--- config.mk ---
export PLATFORM = ihp-sg13g2
export DESIGN_NAME = uart_tx_arbiter
export DESIGN_NICKNAME = d
export VERILOG_FILES = /design/src/rtl/uart_tx_arbiter.sv
export SDC_FILE = /design/constraint.sdc
export NUM_CORES = 1
export LEC_CHECK = 0
export ABC_AREA = 1
export BUFFER_PORTS_ARGS = -buffer_cell sg13g2_buf_2
export CORE_ASPECT_RATIO = 0.75
export CORE_MARGIN = 18
export CORE_UTILIZATION = 50
export DETAILED_ROUTE_END_ITERATION = 10
export GPL_TIMING_DRIVEN = 0
export PLACE_DENSITY_LB_ADDON = 0.1
export RECOVER_POWER = 100
export SLEW_MARGIN = 20
export SYNTH_ARGS = -nofsm -noshare
export SYNTH_HDL_FRONTEND = slang
export SYNTH_SLANG_ARGS = --single-unit
--- constraint.sdc ---
create_clock -name clk -period 1.16 [get_ports clk]
set_input_delay 0.116 -clock clk [delete_from_list [all_inputs] [get_ports clk]]
set_output_delay 0.116 -clock clk [all_outputs]
set_load 0.05 [all_outputs]
--- src/rtl/uart_tx_arbiter.sv ---
// Round-robin arbiter sharing one UART transmitter among NUM_REQ byte producers; UART_ARB_FIXED_PRI_EN selects fixed priority.
// Latency: ack and grant 1 cycle after req is seen in IDLE; uart_en follows 1 cycle later for EN_HOLD cycles.
// Backpressure: requesters hold req/data until ack; no grant is issued until the frame and idle gap have elapsed.
module uart_tx_arbiter #(
    parameter int CLK_FREQ = 50_000_000,
    parameter int BAUD     = 115200,
    parameter int BPS_CNT  = CLK_FREQ / BAUD,
    parameter int NUM_REQ  = 4,
    parameter int ID_W     = 2,
    parameter int EN_HOLD  = 3,
    parameter int GAP_BITS = 1
) (
    input  logic                 clk,
    input  logic                 rst,
    input  logic [NUM_REQ-1:0]   req,
    input  logic [8*NUM_REQ-1:0] req_data,
    output logic [NUM_REQ-1:0]   ack,
    output logic                 uart_en,
    output logic [7:0]           uart_data,
    output logic                 busy,
    output logic [ID_W-1:0]      grant_id
);

    localparam int          FRAME_CYC  = 10 * BPS_CNT + EN_HOLD;
    localparam int          GAP_CYC    = GAP_BITS * BPS_CNT;
    localparam logic [15:0] FRAME_LAST = 16'(FRAME_CYC - 1);
    localparam logic [15:0] GAP_LAST   = 16'(GAP_CYC - 1);
    localparam logic [15:0] EN_LIMIT   = 16'(EN_HOLD);

    generate
        if (FRAME_CYC + GAP_CYC > 65535) begin : g_cnt_overflow
            $error("uart_tx_arbiter: FRAME_CYC + GAP_CYC does not fit the 16-bit counter");
        end
        if (NUM_REQ < 2 || NUM_REQ > 8) begin : g_num_req_range
            $error("uart_tx_arbiter: NUM_REQ must be 2..8");
        end
        if (ID_W != $clog2(NUM_REQ)) begin : g_id_w_match
            $error("uart_tx_arbiter: ID_W must equal clog2(NUM_REQ)");
        end
        if (EN_HOLD < 3) begin : g_en_hold_min
            $error("uart_tx_arbiter: EN_HOLD must be at least 3");
        end
        if (BPS_CNT < 1) begin : g_bps_min
            $error("uart_tx_arbiter: BPS_CNT must be at least 1");
        end
    endgenerate

    typedef enum logic [1:0] {
        IDLE = 2'd0,
        SEND = 2'd1,
        GAP  = 2'd2
    } state_t;

    state_t               state_q, state_d;
    logic [15:0]          cnt_q, cnt_d;
    logic [NUM_REQ-1:0]   ack_q, ack_d;
    logic                 uart_en_q, uart_en_d;
    logic [7:0]           uart_data_q, uart_data_d;
    logic [ID_W-1:0]      grant_id_q, grant_id_d;
    logic [ID_W-1:0]      winner;
    logic [7:0]           win_byte;
    logic                 grant;

    assign grant = (state_q == IDLE) && (|req);

`ifdef UART_ARB_FIXED_PRI_EN
    always_comb begin
        winner = '0;
        for (int i = NUM_REQ - 1; i >= 0; i--) begin
            if (req[i]) begin
                winner = ID_W'(i);
            end
        end
    end
`else
    logic [ID_W-1:0]      rr_ptr_q, rr_ptr_d;
    logic [2*NUM_REQ-1:0] req_dbl;
    logic [NUM_REQ-1:0]   req_rot;

    // Rotate so bit j of req_rot is requester (rr_ptr+1+j) mod NUM_REQ; lowest j wins.
    assign req_dbl = {req, req};

    always_comb begin
        winner  = '0;
        req_rot = NUM_REQ'(req_dbl >> (int'(rr_ptr_q) + 1));
        for (int j = NUM_REQ - 1; j >= 0; j--) begin
            if (req_rot[j]) begin
                winner = ID_W'((int'(rr_ptr_q) + 1 + j) % NUM_REQ);
            end
        end
    end

    assign rr_ptr_d = grant ? winner : rr_ptr_q;

    always_ff @(posedge clk or posedge rst) begin
        if (rst) begin
            rr_ptr_q <= ID_W'(NUM_REQ - 1);
        end else begin
            rr_ptr_q <= rr_ptr_d;
        end
    end
`endif

    always_comb begin
        win_byte = '0;
        for (int i = 0; i < NUM_REQ; i++) begin
            if (winner == ID_W'(i)) begin
                win_byte = req_data[8*i +: 8];
            end
        end
    end

    always_comb begin
        state_d     = state_q;
        cnt_d       = cnt_q;
        ack_d       = '0;
        uart_en_d   = 1'b0;
        uart_data_d = uart_data_q;
        grant_id_d  = grant_id_q;
        case (state_q)
            IDLE: begin
                if (grant) begin
                    for (int i = 0; i < NUM_REQ; i++) begin
                        ack_d[i] = (winner == ID_W'(i));
                    end
                    uart_data_d = win_byte;
                    grant_id_d  = winner;
                    cnt_d       = '0;
                    state_d     = SEND;
                end
            end
            SEND: begin
                // Registered, so uart_en trails ack by one cycle and lasts EN_HOLD cycles.
                uart_en_d = (cnt_q < EN_LIMIT);
                if (cnt_q == FRAME_LAST) begin
                    cnt_d   = '0;
                    state_d = (GAP_CYC > 0) ? GAP : IDLE;
                end else begin
                    cnt_d = cnt_q + 16'd1;
                end
            end
            GAP: begin
                if (cnt_q == GAP_LAST) begin
                    cnt_d   = '0;
                    state_d = IDLE;
                end else begin
                    cnt_d = cnt_q + 16'd1;
                end
            end
            default: begin
                cnt_d   = '0;
                state_d = IDLE;
            end
        endcase
    end

    always_ff @(posedge clk or posedge rst) begin
        if (rst) begin
            state_q     <= IDLE;
            cnt_q       <= '0;
            ack_q       <= '0;
            uart_en_q   <= 1'b0;
            uart_data_q <= '0;
            grant_id_q  <= '0;
        end else begin
            state_q     <= state_d;
            cnt_q       <= cnt_d;
            ack_q       <= ack_d;
            uart_en_q   <= uart_en_d;
            uart_data_q <= uart_data_d;
            grant_id_q  <= grant_id_d;
        end
    end

    assign ack       = ack_q;
    assign uart_en   = uart_en_q;
    assign uart_data = uart_data_q;
    assign busy      = (state_q != IDLE);
    assign grant_id  = grant_id_q;

endmodule
==> impl_metrics.json, run 1 <==
{
  "insertion_delay_ns": 0.22,
  "num_vias": 2212,
  "grt_overflow": 0,
  "grt_max_degree": 9,
  "hold_class": "input port to flip-flop",
  "violations": "negative setup slack",
  "grt_pass1_wl_um": 13100,
  "slowest_delay_ns": 0.21,
  "finish.instance_area_mm2": 0.00531,
  "synth_area_per_cell_um2": 13.8,
  "taps": 0,
  "place_congestion": 0.542,
  "portBuffers": 53,
  "powerDensity_mw_per_mm2": 504,
  "timing.final.ws_setup_ns": -0.249,
  "synth_ff_type": "dfrbpq_1",
  "start_util": 0.508,
  "grt_usage": 0.0766,
  "drt_pre_antenna_iters": 4,
  "synth_xor_area_frac": 0.0112,
  "cp_num_buf_inv": 6,
  "core_mm2": 0.00769,
  "wl_per_cell_um": 21.8,
  "drv_fanout": 0,
  "antennaDiodeCount": 0,
  "period_needed_ns": 1.41,
  "dpl.cell_count": 349,
  "tns_ns": -3.01,
  "layout.nets": 436,
  "die-area_mm2": 0.0155,
  "final_cells": 401,
  "cts.htree.levels": 3,
  "synth_area_leaders": "dfrbpq_1, nand3_1, nor2_1",
  "wl_metal4_um": 281,
  "ctsHoldBuffers": 0,
  "crit_path_end_kind": "flip-flop",
  "synth_cell_types": 28,
  "synth_compound_gate_area_share": 0.0627,
  "fillers": 395,
  "required_ns": 1.27,
  "rsz0062_at_grt": "true",
  "p_leak_nw": 184,
  "antenna_found_initial": 0,
  "synth_cells": 282,
  "cts_buffers": 9,
  "drive_gt1_frac": 0.354,
  "start_kind": "flip-flop",
  "drv_cap": 0,
  "vias_per_cell": 5.52,
  "relSlewSlack": 0.903,
  "synth_comb_area_leader": "simple AND/OR/NAND/NOR gates",
  "clock_path_buffers": 2,
  "synth_mux_area_frac": 0,
  "cp_top_family": "simple AND/OR/NAND/NOR gates",
  "wl_metal2_um": 4330,
  "syn_area_mm2": 0.00390,
  "crit_fanout": 8,
  "area_growth_pct": 36.1,
  "total_power_mw": 2.68,
  "yosysWarnings": 1,
  "cts.reportedPaths.clkPinSlew_ns": 0.04,
  "crit_arrival_ns": 1.52,
  "die_h_um": 113,
  "cp_cell_sequence": "buf_16 > inv_16 > nand2_2 > nand2_2 > buf_8 > nor2_2 > nand2_1 > nor2b_2 > nand2_2 > nand2_2 > buf_8 > buf_16 > buf_16 > nand3_1 > nand3_1 > nor2b_1 > nor2_1",
  "drc_errors": 0,
  "outcome": "finished, violations left",
  "std_cell_rows": 20,
  "die_x_um": 138,
  "io_pins": 54,
  "crit_path_frequent_cell": "nand2_2",
  "clock-root-buffer": "buf_4",
  "drv_slew": 0,
  "clock.fmax_mhz": 710,
  "ant_nets": 0,
  "wl_metal3_um": 4100,
  "most-common-layout-cells": "buf_1, buf_2, nand3_1",
  "setup_viol": 22,
  "ys_ff_latch": 35,
  "hold_viol_final": 0,
  "clock_skew_ns": 0.00497,
  "worstSetupPathType": "flip-flop to flip-flop",
  "fin_crit_sh": 1.21,
  "ir_worst_vdd_mv": 7.62,
  "tightestPinTransition_ns": 0.244,
  "grt_pass1_vias": 2206,
  "place_area_mm2": 0.00450,
  "ys_seq_area_frac": 0.439,
  "yosysTopAreaCellShare": 0.439,
  "cts_tree": "built",
  "place_hpwl_um": 6210,
  "synth_nets": 320,
  "critPathSlowestCell": "dfrbpq_2",
  "synth_top_area_cell": "dfrbpq_1",
  "routed.top_layer": "Metal5",
  "yosys.area_share.simple": 0.420,
  "cts.sink_count": 35,
  "final_common_cell": "buf_1",
  "drtIter0Drc": 98,
  "routed_wl_um": 8730
}
synth_stat cells, types with 3 or more instances:
| cell type | number |
|---|---|
| nand3_1 | 33 |
| nand2b_1 | 3 |
| and2_1 | 3 |
| nand2_2 | 19 |
| inv_1 | 25 |
| dfrbpq_1 | 35 |
| nand2_1 | 34 |
| nand3b_1 | 3 |
| nor2_1 | 40 |
| o21ai_1 | 6 |
| nor3_1 | 20 |
| nor2b_1 | 18 |
| a21oi_1 | 15 |
| nand4_1 | 4 |
| nor2_2 | 6 |
stage by stage:
stage / hold slack (ns) / utilization / worst slack (ns)
floorplan: 0.275 / - / -0.0256
global placement: 0.283 / 0.572 / -0.246
detailed placement: 0.282 / 0.585 / -0.821
CTS: 0.162 / 0.653 / -0.189
global route: 0.163 / 0.691 / -0.346
finish: 0.167 / 0.691 / -0.249
flip-flops by register name (all words and copies together), names as in the netlist:
register	flops
cnt_q	16
uart_data	8
ack	4
grant_id	2
rr_ptr_q	2
state_q	2
uart_en	1
cell families (layout without fill, tap and decap cells):
group	Yosys count	in the layout
AOI/OAI and AO/OA	25	25
xor gates and xnor gates	3	3
buffers and inverters	32	151
DFF	35	35
and+or+nand+nor	187	187
worst paths after layout:
path,from,to,slack (ns),cells past startpoint
setup / recovery,rr_ptr_q[0],uart_data[4],-0.25,17
hold / removal,req_data[23],uart_data[7],0.17,5
setup reg to reg,rr_ptr_q[0],uart_data[4],-0.25,17
hold reg to reg,grant_id[1],grant_id[1],0.30,2
max in group asynchronous,rst,grant_id[0],0.34,5
min in group asynchronous,rst,cnt_q[7],0.26,3
layer usage:
metal / global-route usage / vias to the layer above
Metal2: 0.186 / 973
Metal3: 0.129 / 44
Metal1: - / 1193
Metal5: 0 / -
Metal4: 0 / 2
tightest hold or removal path, cell delays in order:
cell and delay, ns:
buf_2 0.05, nand2_1 0.05, nand3_1 0.04, nor2b_1 0.03, nor2_1 0.04
power breakdown:
part	internal, mW	switching [mW]
clock	0.297	0.283
sequential	1.69	0.0553
combinational	0.191	0.164
final cells by class:
cell class	instances	area, um2	area share
Inverter	27	192	0.0362
Sequential cell	35	1730	0.326
Clock buffer	9	131	0.0246
Multi-Input combinational cell	215	2110	0.397
Clock inverter	5	27.2	0.00512
Timing Repair Buffer	106	1040	0.195
Buffer	4	83.5	0.0157
what timing repair did:
item,CTS,global route
setup endpoints to repair,27,33
pin swaps,24,27
resized for setup,38,40
setup buffers,20,19
(Power assumes the default switching activity.)
==> run 2: changes to the inputs <==
CORE_MARGIN = 20   (was 18)
CORE_UTILIZATION = 45   (was 50)
SKIP_LAST_GASP = 1   (was unset)
==> run 2 against run 1 <==
Compared with the run above: the run still ends with negative setup slack unresolved; core utilization fell by 2.6 points; routed wire length rose by 6.6%; critical path depth fell by 1; maximum frequency rose by 0.22%; worst setup slack improved by 0.0031 ns; die area rose by 15%; flip-flop and latch count did not move; first-iteration DRC count rose by 12%; sequential power barely moved; largest power group unchanged.
==> impl_metrics.json, run 2 (synthesis gave the netlist of run 1 again) <==
{
  "outcome": "finished, violations left",
  "violations": "negative setup slack",
  "cts.reportedPaths.clkPinSlew_ns": 0.04,
  "r2r_end": "uart_data[3]",
  "cts.sink_count": 35,
  "crit_arrival_ns": 1.52,
  "powerDensity_mw_per_mm2": 502,
  "hold_viol_final": 0,
  "start_kind": "flip-flop",
  "worstSetupPathDepth": 16,
  "total_power_mw": 2.70,
  "crit_path_frequent_cell": "nand2_2",
  "p_comb_frac": 0.141,
  "sw_frac_of_total": 0.191,
  "p_leak_nw": 200,
  "reg2regPathDepth": 16,
  "critPathSlowestCell": "dfrbpq_2",
  "cp_num_buf_inv": 5,
  "ant_nets": 0,
  "worstSetupPathType": "flip-flop to flip-flop",
  "antenna_found_initial": 0,
  "drive_gt1_frac": 0.341,
  "cts.htree.levels": 3,
  "drt_pre_antenna_iters": 4,
  "num_vias": 2244,
  "pwr-share-clk": 0.217,
  "io_pins": 54,
  "min_path_cells": 4,
  "rsz0062_at_grt": "true",
  "period_needed_ns": 1.41,
  "die_x_um": 148,
  "slowest_delay_ns": 0.20,
  "pwr-share-seq": 0.643,
  "seq_area_mm2": 0.00173,
  "tns_ns": -2.45,
  "drv_fanout": 0,
  "grt_overflow": 0,
  "multiInputGateArea_mm2": 0.00211,
  "clock.fmax_mhz": 711,
  "drv_cap": 0,
  "std_cell_rows": 20,
  "ir_worst_vdd_mv": 9.53,
  "cp_cell_sequence": "buf_16 > inv_16 > nand2_2 > nand2_2 > nand2_2 > nand2_2 > nand3_1 > nand2_2 > nand2_2 > buf_8 > buf_16 > buf_16 > nand3_1 > nand3_1 > nor2b_2 > nor2_1",
  "area_growth_pct": 37.8,
  "crit_fanout": 8,
  "drtIter0Drc": 110,
  "setup_viol": 16,
  "grt_pass1_wl_um": 14100,
  "largest_reg_flops": 16,
  "timing.rr.start": "rr_ptr_q[0]",
  "clock_path_buffers": 2,
  "r2r_slack_ns": -0.25,
  "dpl.cell_count": 349,
  "p_sw_mw": 0.514,
  "core_mm2": 0.00809,
  "cp_top_family": "simple AND/OR/NAND/NOR gates",
  "layout.nets": 448,
  "min-delay-start": "req_data[30]",
  "relSlewSlack": 0.905,
  "wl_per_cell_um": 22.5,
  "clock_skew_ns": 0.00508,
  "insertion_delay_ns": 0.22,
  "vias_per_cell": 5.43,
  "drc_errors": 0,
  "place_hpwl_um": 6610,
  "final_common_cell": "buf_1",
  "antennaDiodeCount": 0,
  "routed_wl_um": 9300,
  "required_ns": 1.27,
  "portBuffers": 53,
  "drv_slew": 0,
  "start_util": 0.483,
  "grt_max_degree": 9,
  "crit_path_end_kind": "flip-flop",
  "tightestPinTransition_ns": 0.238,
  "p_int_mw": 2.18,
  "grt_usage": 0.0716,
  "cts_tree": "built",
  "fin_crit_sh": 1.21,
  "hold_end": "uart_data[6]",
  "final_cells": 413,
  "die-area_mm2": 0.0178,
  "most-common-layout-cells": "buf_1, buf_2, nand3_1",
  "timing.final.ws_setup_ns": -0.246,
  "pre_cts_slack_ns": -0.844,
  "die_h_um": 121,
  "grt_pass1_vias": 2279,
  "taps": 0,
  "clock-root-buffer": "buf_4",
  "place_congestion": 0.544,
  "cts_buffers": 9,
  "top_register": "cnt_q",
  "hold_class": "input port to flip-flop",
  "fillers": 442
}
==> run 2: cell types whose count changed in the layout (fill, tap and decap cells not counted), moves of 2 or more <==
cell	previous run	this run
buf_2	40	42
buf_1	60	71
inv_2	6	3
nor2b_1	15	13
nor3_2	10	8
nor2b_2	4	6
inv_1	24	28
a21oi_2	8	6
nor3_1	11	13
a21oi_1	9	11
==> run 2: how the worst max path moves through the flow <==
stage | slack [ns] | end | from
6_report | -0.25 | uart_data[3] | rr_ptr_q[0]
5_1_grt | -0.35 | uart_data[3] | rr_ptr_q[0]
4_1_cts | -0.19 | uart_data[3] | rr_ptr_q[0]
3_5_place_dp | -0.84 | uart_data[3] | rr_ptr_q[0]
3_3_place_gp | -0.24 | uart_data[1] | rr_ptr_q[1]
2_1_floorplan | -0.03 | uart_data[0] | rr_ptr_q[0]
==> run 2: through the flow <==
stage,util,instance area (um2),hold WS [ns]
5_1_grt,0.665,5380,0.169
3_5_place_dp,0.556,4500,0.280
4_1_cts,0.637,5150,0.167
6_report,0.665,5380,0.170
3_3_place_gp,0.543,4400,0.282
2_1_floorplan,-,3920,0.275
==> run 2: repair_timing <==
| item | 4_1_cts | 5_1_grt |
|---|---|---|
| resized for setup | 44 | 33 |
| pin swaps | 28 | 22 |
| gates cloned | 0 | 0 |
| setup buffers | 43 | 19 |
| setup endpoints to repair | 29 | 32 |
| hold buffers | 0 | 0 |
==> run 2: layout make-up <==
type                            instances  share of cell area
Clock inverter                          5             0.00506
Sequential cell                        35               0.322
Clock buffer                            9              0.0243
Multi-Input combinational cell        215               0.393
Timing Repair Buffer                  118               0.209
Inverter                               27              0.0337
Buffer                                  4              0.0128
==> run 2: routing by layer <==
| metal | wire length, um | vias to the layer above | track usage |
|---|---|---|---|
| Metal5 | 4 | - | 0 |
| Metal2 | 4730 | 971 | 0.176 |
| Metal1 | - | 1210 | - |
| Metal3 | 4280 | 61 | 0.118 |
| Metal4 | 291 | 2 | 0 |
==> run 2: power groups by stage <==
| stage | Combinational, mW | Sequential, mW | Clock (mW) |
|---|---|---|---|
| detailed placement | 0.239 | 1.74 | 0 |
| global placement | 0.229 | 1.74 | 0 |
| floorplan | 0.156 | 1.73 | 0 |
| CTS | 0.320 | 1.73 | 0.596 |
| global route | 0.411 | 1.74 | 0.638 |
| finish | 0.379 | 1.73 | 0.585 |
==> run 2: worst reg2reg max path: stages, from the launching register on <==
cell and delay, ns:
dfrbpq_2 0.20, buf_16 0.09, inv_16 0.03, nand2_2 0.05, nand2_2 0.05, nand2_2 0.05, nand2_2 0.05, nand3_1 0.12
nand2_2 0.06, nand2_2 0.09, buf_8 0.11, buf_16 0.08, buf_16 0.07, nand3_1 0.04, nand3_1 0.10, nor2b_2 0.07
nor2_1 0.05
==> run 3: changes to the inputs <==
--- a/config.mk
+++ b/config.mk
@@ -15,3 +15,2 @@
 export PLACE_DENSITY_LB_ADDON = 0.1
-export RECOVER_POWER = 100
 export SKIP_LAST_GASP = 1
--- a/constraint.sdc
+++ b/constraint.sdc
@@ -3,2 +3,2 @@
 set_output_delay 0.116 -clock clk [all_outputs]
-set_load 0.05 [all_outputs]
+set_load 0.005 [all_outputs]
==> run 3 against run 2 <==
Compared with the run above: the flow still finishes with violations (negative setup slack); clock skew about the same; combinational power down 11%; sequential share of layout area up 0.53 points; worst setup slack better by 0.041 ns; clock power up 0.7%; critical endpoint is now uart_data[1]; highest routed layer is now Metal4.
==> impl_metrics.json, run 3 (synthesis gave the netlist of run 1 again) <==
{
  "outcome": "finished, violations left",
  "violations": "negative setup slack",
  "die_x_um": 148,
  "final_cells": 394,
  "timing.rr.start": "rr_ptr_q[0]",
  "pwr-share-clk": 0.221,
  "cts.sink_count": 35,
  "r2r_end": "uart_data[1]",
  "tightestPinTransition_ns": 0.226,
  "grt_overflow": 0,
  "p_leak_nw": 204,
  "drive_gt1_frac": 0.424,
  "wl_metal2_um": 4530,
  "drc_errors": 0,
  "core_mm2": 0.00809,
  "layout.nets": 429,
  "routed_wl_um": 9020,
  "p_int_mw": 2.16,
  "grt_usage": 0.0714,
  "ir_worst_vdd_mv": 8.71,
  "p_comb_frac": 0.127,
  "sw_frac_of_total": 0.190,
  "cts_tree": "built",
  "min-delay-start": "req_data[29]",
  "grt_pass1_vias": 2288,
  "multiInputGateArea_mm2": 0.00216,
  "largest_reg_flops": 16,
  "clock-root-buffer": "buf_4",
  "powerDensity_mw_per_mm2": 504,
  "clock_skew_ns": 0.00547,
  "drtIter0Drc": 72,
  "fin_hold_ws_ns": 0.159,
  "io_pins": 54,
  "timing.final.ws_setup_ns": -0.205,
  "vias_per_cell": 5.50,
  "die_h_um": 121,
  "most-common-layout-cells": "buf_2, buf_1, nand2_2, nand3_1, nor2_1",
  "cts.reportedPaths.clkPinSlew_ns": 0.04,
  "crit_fanout": 7,
  "drv_fanout": 0,
  "drv_slew": 0,
  "wl_per_cell_um": 22.9,
  "cts.htree.levels": 3,
  "dpl.cell_count": 349,
  "required_ns": 1.27,
  "r2r_slack_ns": -0.20,
  "ant_nets": 0,
  "fillers": 443,
  "top_register": "cnt_q",
  "hold_end": "uart_data[5]",
  "clock_path_buffers": 2,
  "hold_class": "input port to flip-flop",
  "min_path_cells": 5,
  "cts_buffers": 9,
  "hold_viol_final": 0,
  "pwr-share-seq": 0.653,
  "wl_metal4_um": 208,
  "grt_pass1_wl_um": 14000,
  "pre_cts_slack_ns": -0.817,
  "num_vias": 2167,
  "drv_cap": 0,
  "relSlewSlack": 0.910,
  "place_congestion": 0.562,
  "antennaDiodeCount": 0,
  "drt_pre_antenna_iters": 4,
  "antenna_found_initial": 0,
  "clock.fmax_mhz": 733,
  "start_kind": "flip-flop",
  "std_cell_rows": 20,
  "die-area_mm2": 0.0178,
  "reg2regPathDepth": 11,
  "p_sw_mw": 0.507,
  "period_needed_ns": 1.36,
  "fin_crit_sh": 1.18,
  "insertion_delay_ns": 0.23,
  "place_hpwl_um": 6610,
  "worstSetupPathType": "flip-flop to flip-flop",
  "setup_viol": 17,
  "final_common_cell": "buf_2",
  "crit_arrival_ns": 1.47,
  "portBuffers": 53,
  "area_growth_pct": 35.5,
  "rsz0062_at_grt": "true",
  "wl_metal3_um": 4290,
  "tns_ns": -2.06,
  "seq_area_mm2": 0.00173,
  "taps": 0,
  "start_util": 0.483,
  "crit_path_end_kind": "flip-flop",
  "grt_max_degree": 9
}
==> run 3: worst max path at each step <==
stage	slack, ns	cells past startpoint	start	end
floorplan	-0.02	13	rr_ptr_q[0]	uart_data[0]
global placement	-0.25	11	rr_ptr_q[1]	uart_data[0]
detailed placement	-0.82	17	rr_ptr_q[0]	uart_data[3]
CTS	-0.19	15	rr_ptr_q[0]	uart_data[3]
global route	-0.33	15	rr_ptr_q[0]	uart_data[3]
finish	-0.20	11	rr_ptr_q[0]	uart_data[1]
==> run 3: repair_timing <==
item | in CTS | in global routing
gates resized for setup | 42 | 42
endpoints found under the setup margin | 29 | 33
hold buffers | 0 | 0
pin swaps | 21 | 26
setup buffers | 17 | 18
==> run 3: power groups by stage <==
stage / Clock [mW] / Combinational (mW) / Sequential, mW
floorplan: 0 / 0.156 / 1.73
global placement: 0 / 0.230 / 1.74
detailed placement: 0 / 0.240 / 1.74
CTS: 0.604 / 0.291 / 1.73
global route: 0.652 / 0.367 / 1.74
finish: 0.589 / 0.338 / 1.74
==> run 3: critical path, cell delays in order, from the launching register on <==
cell,delay (ns)
dfrbpq_2,0.21
buf_16,0.09
buf_1,0.08
xnor2_1,0.11
nand3_1,0.15
nand2_2,0.05
nand2_2,0.07
buf_8,0.09
nor2_2,0.16
nand2_1,0.08
nor2b_2,0.10
a21oi_2,0.06
==> run 3: layer usage <==
layer,global-route usage,share of wire,vias to the layer above
Metal5,0,0,-
Metal4,0,0.023,0
Metal3,0.124,0.48,38
Metal2,0.166,0.50,958
Metal1,-,-,1171
==> run 3: final cells by class <==
| class | instances | area share |
|---|---|---|
| clock inverter | 5 | 0.00514 |
| clock buffer | 9 | 0.0247 |
| timing repair buffer | 99 | 0.184 |
| buffer | 4 | 0.0158 |
| inverter | 27 | 0.0353 |
| multi-input combinational | 215 | 0.408 |
| sequential | 35 | 0.327 |
==> run 3: metrics by stage <==
step	total power [mW]	area, um2	utilization
after global placement	1.97	4400	0.543
after global routing	2.76	5290	0.654
after CTS	2.63	4980	0.616
final	2.67	5290	0.654
after floorplan	1.88	3920	-
after detailed placement	1.98	4500	0.556
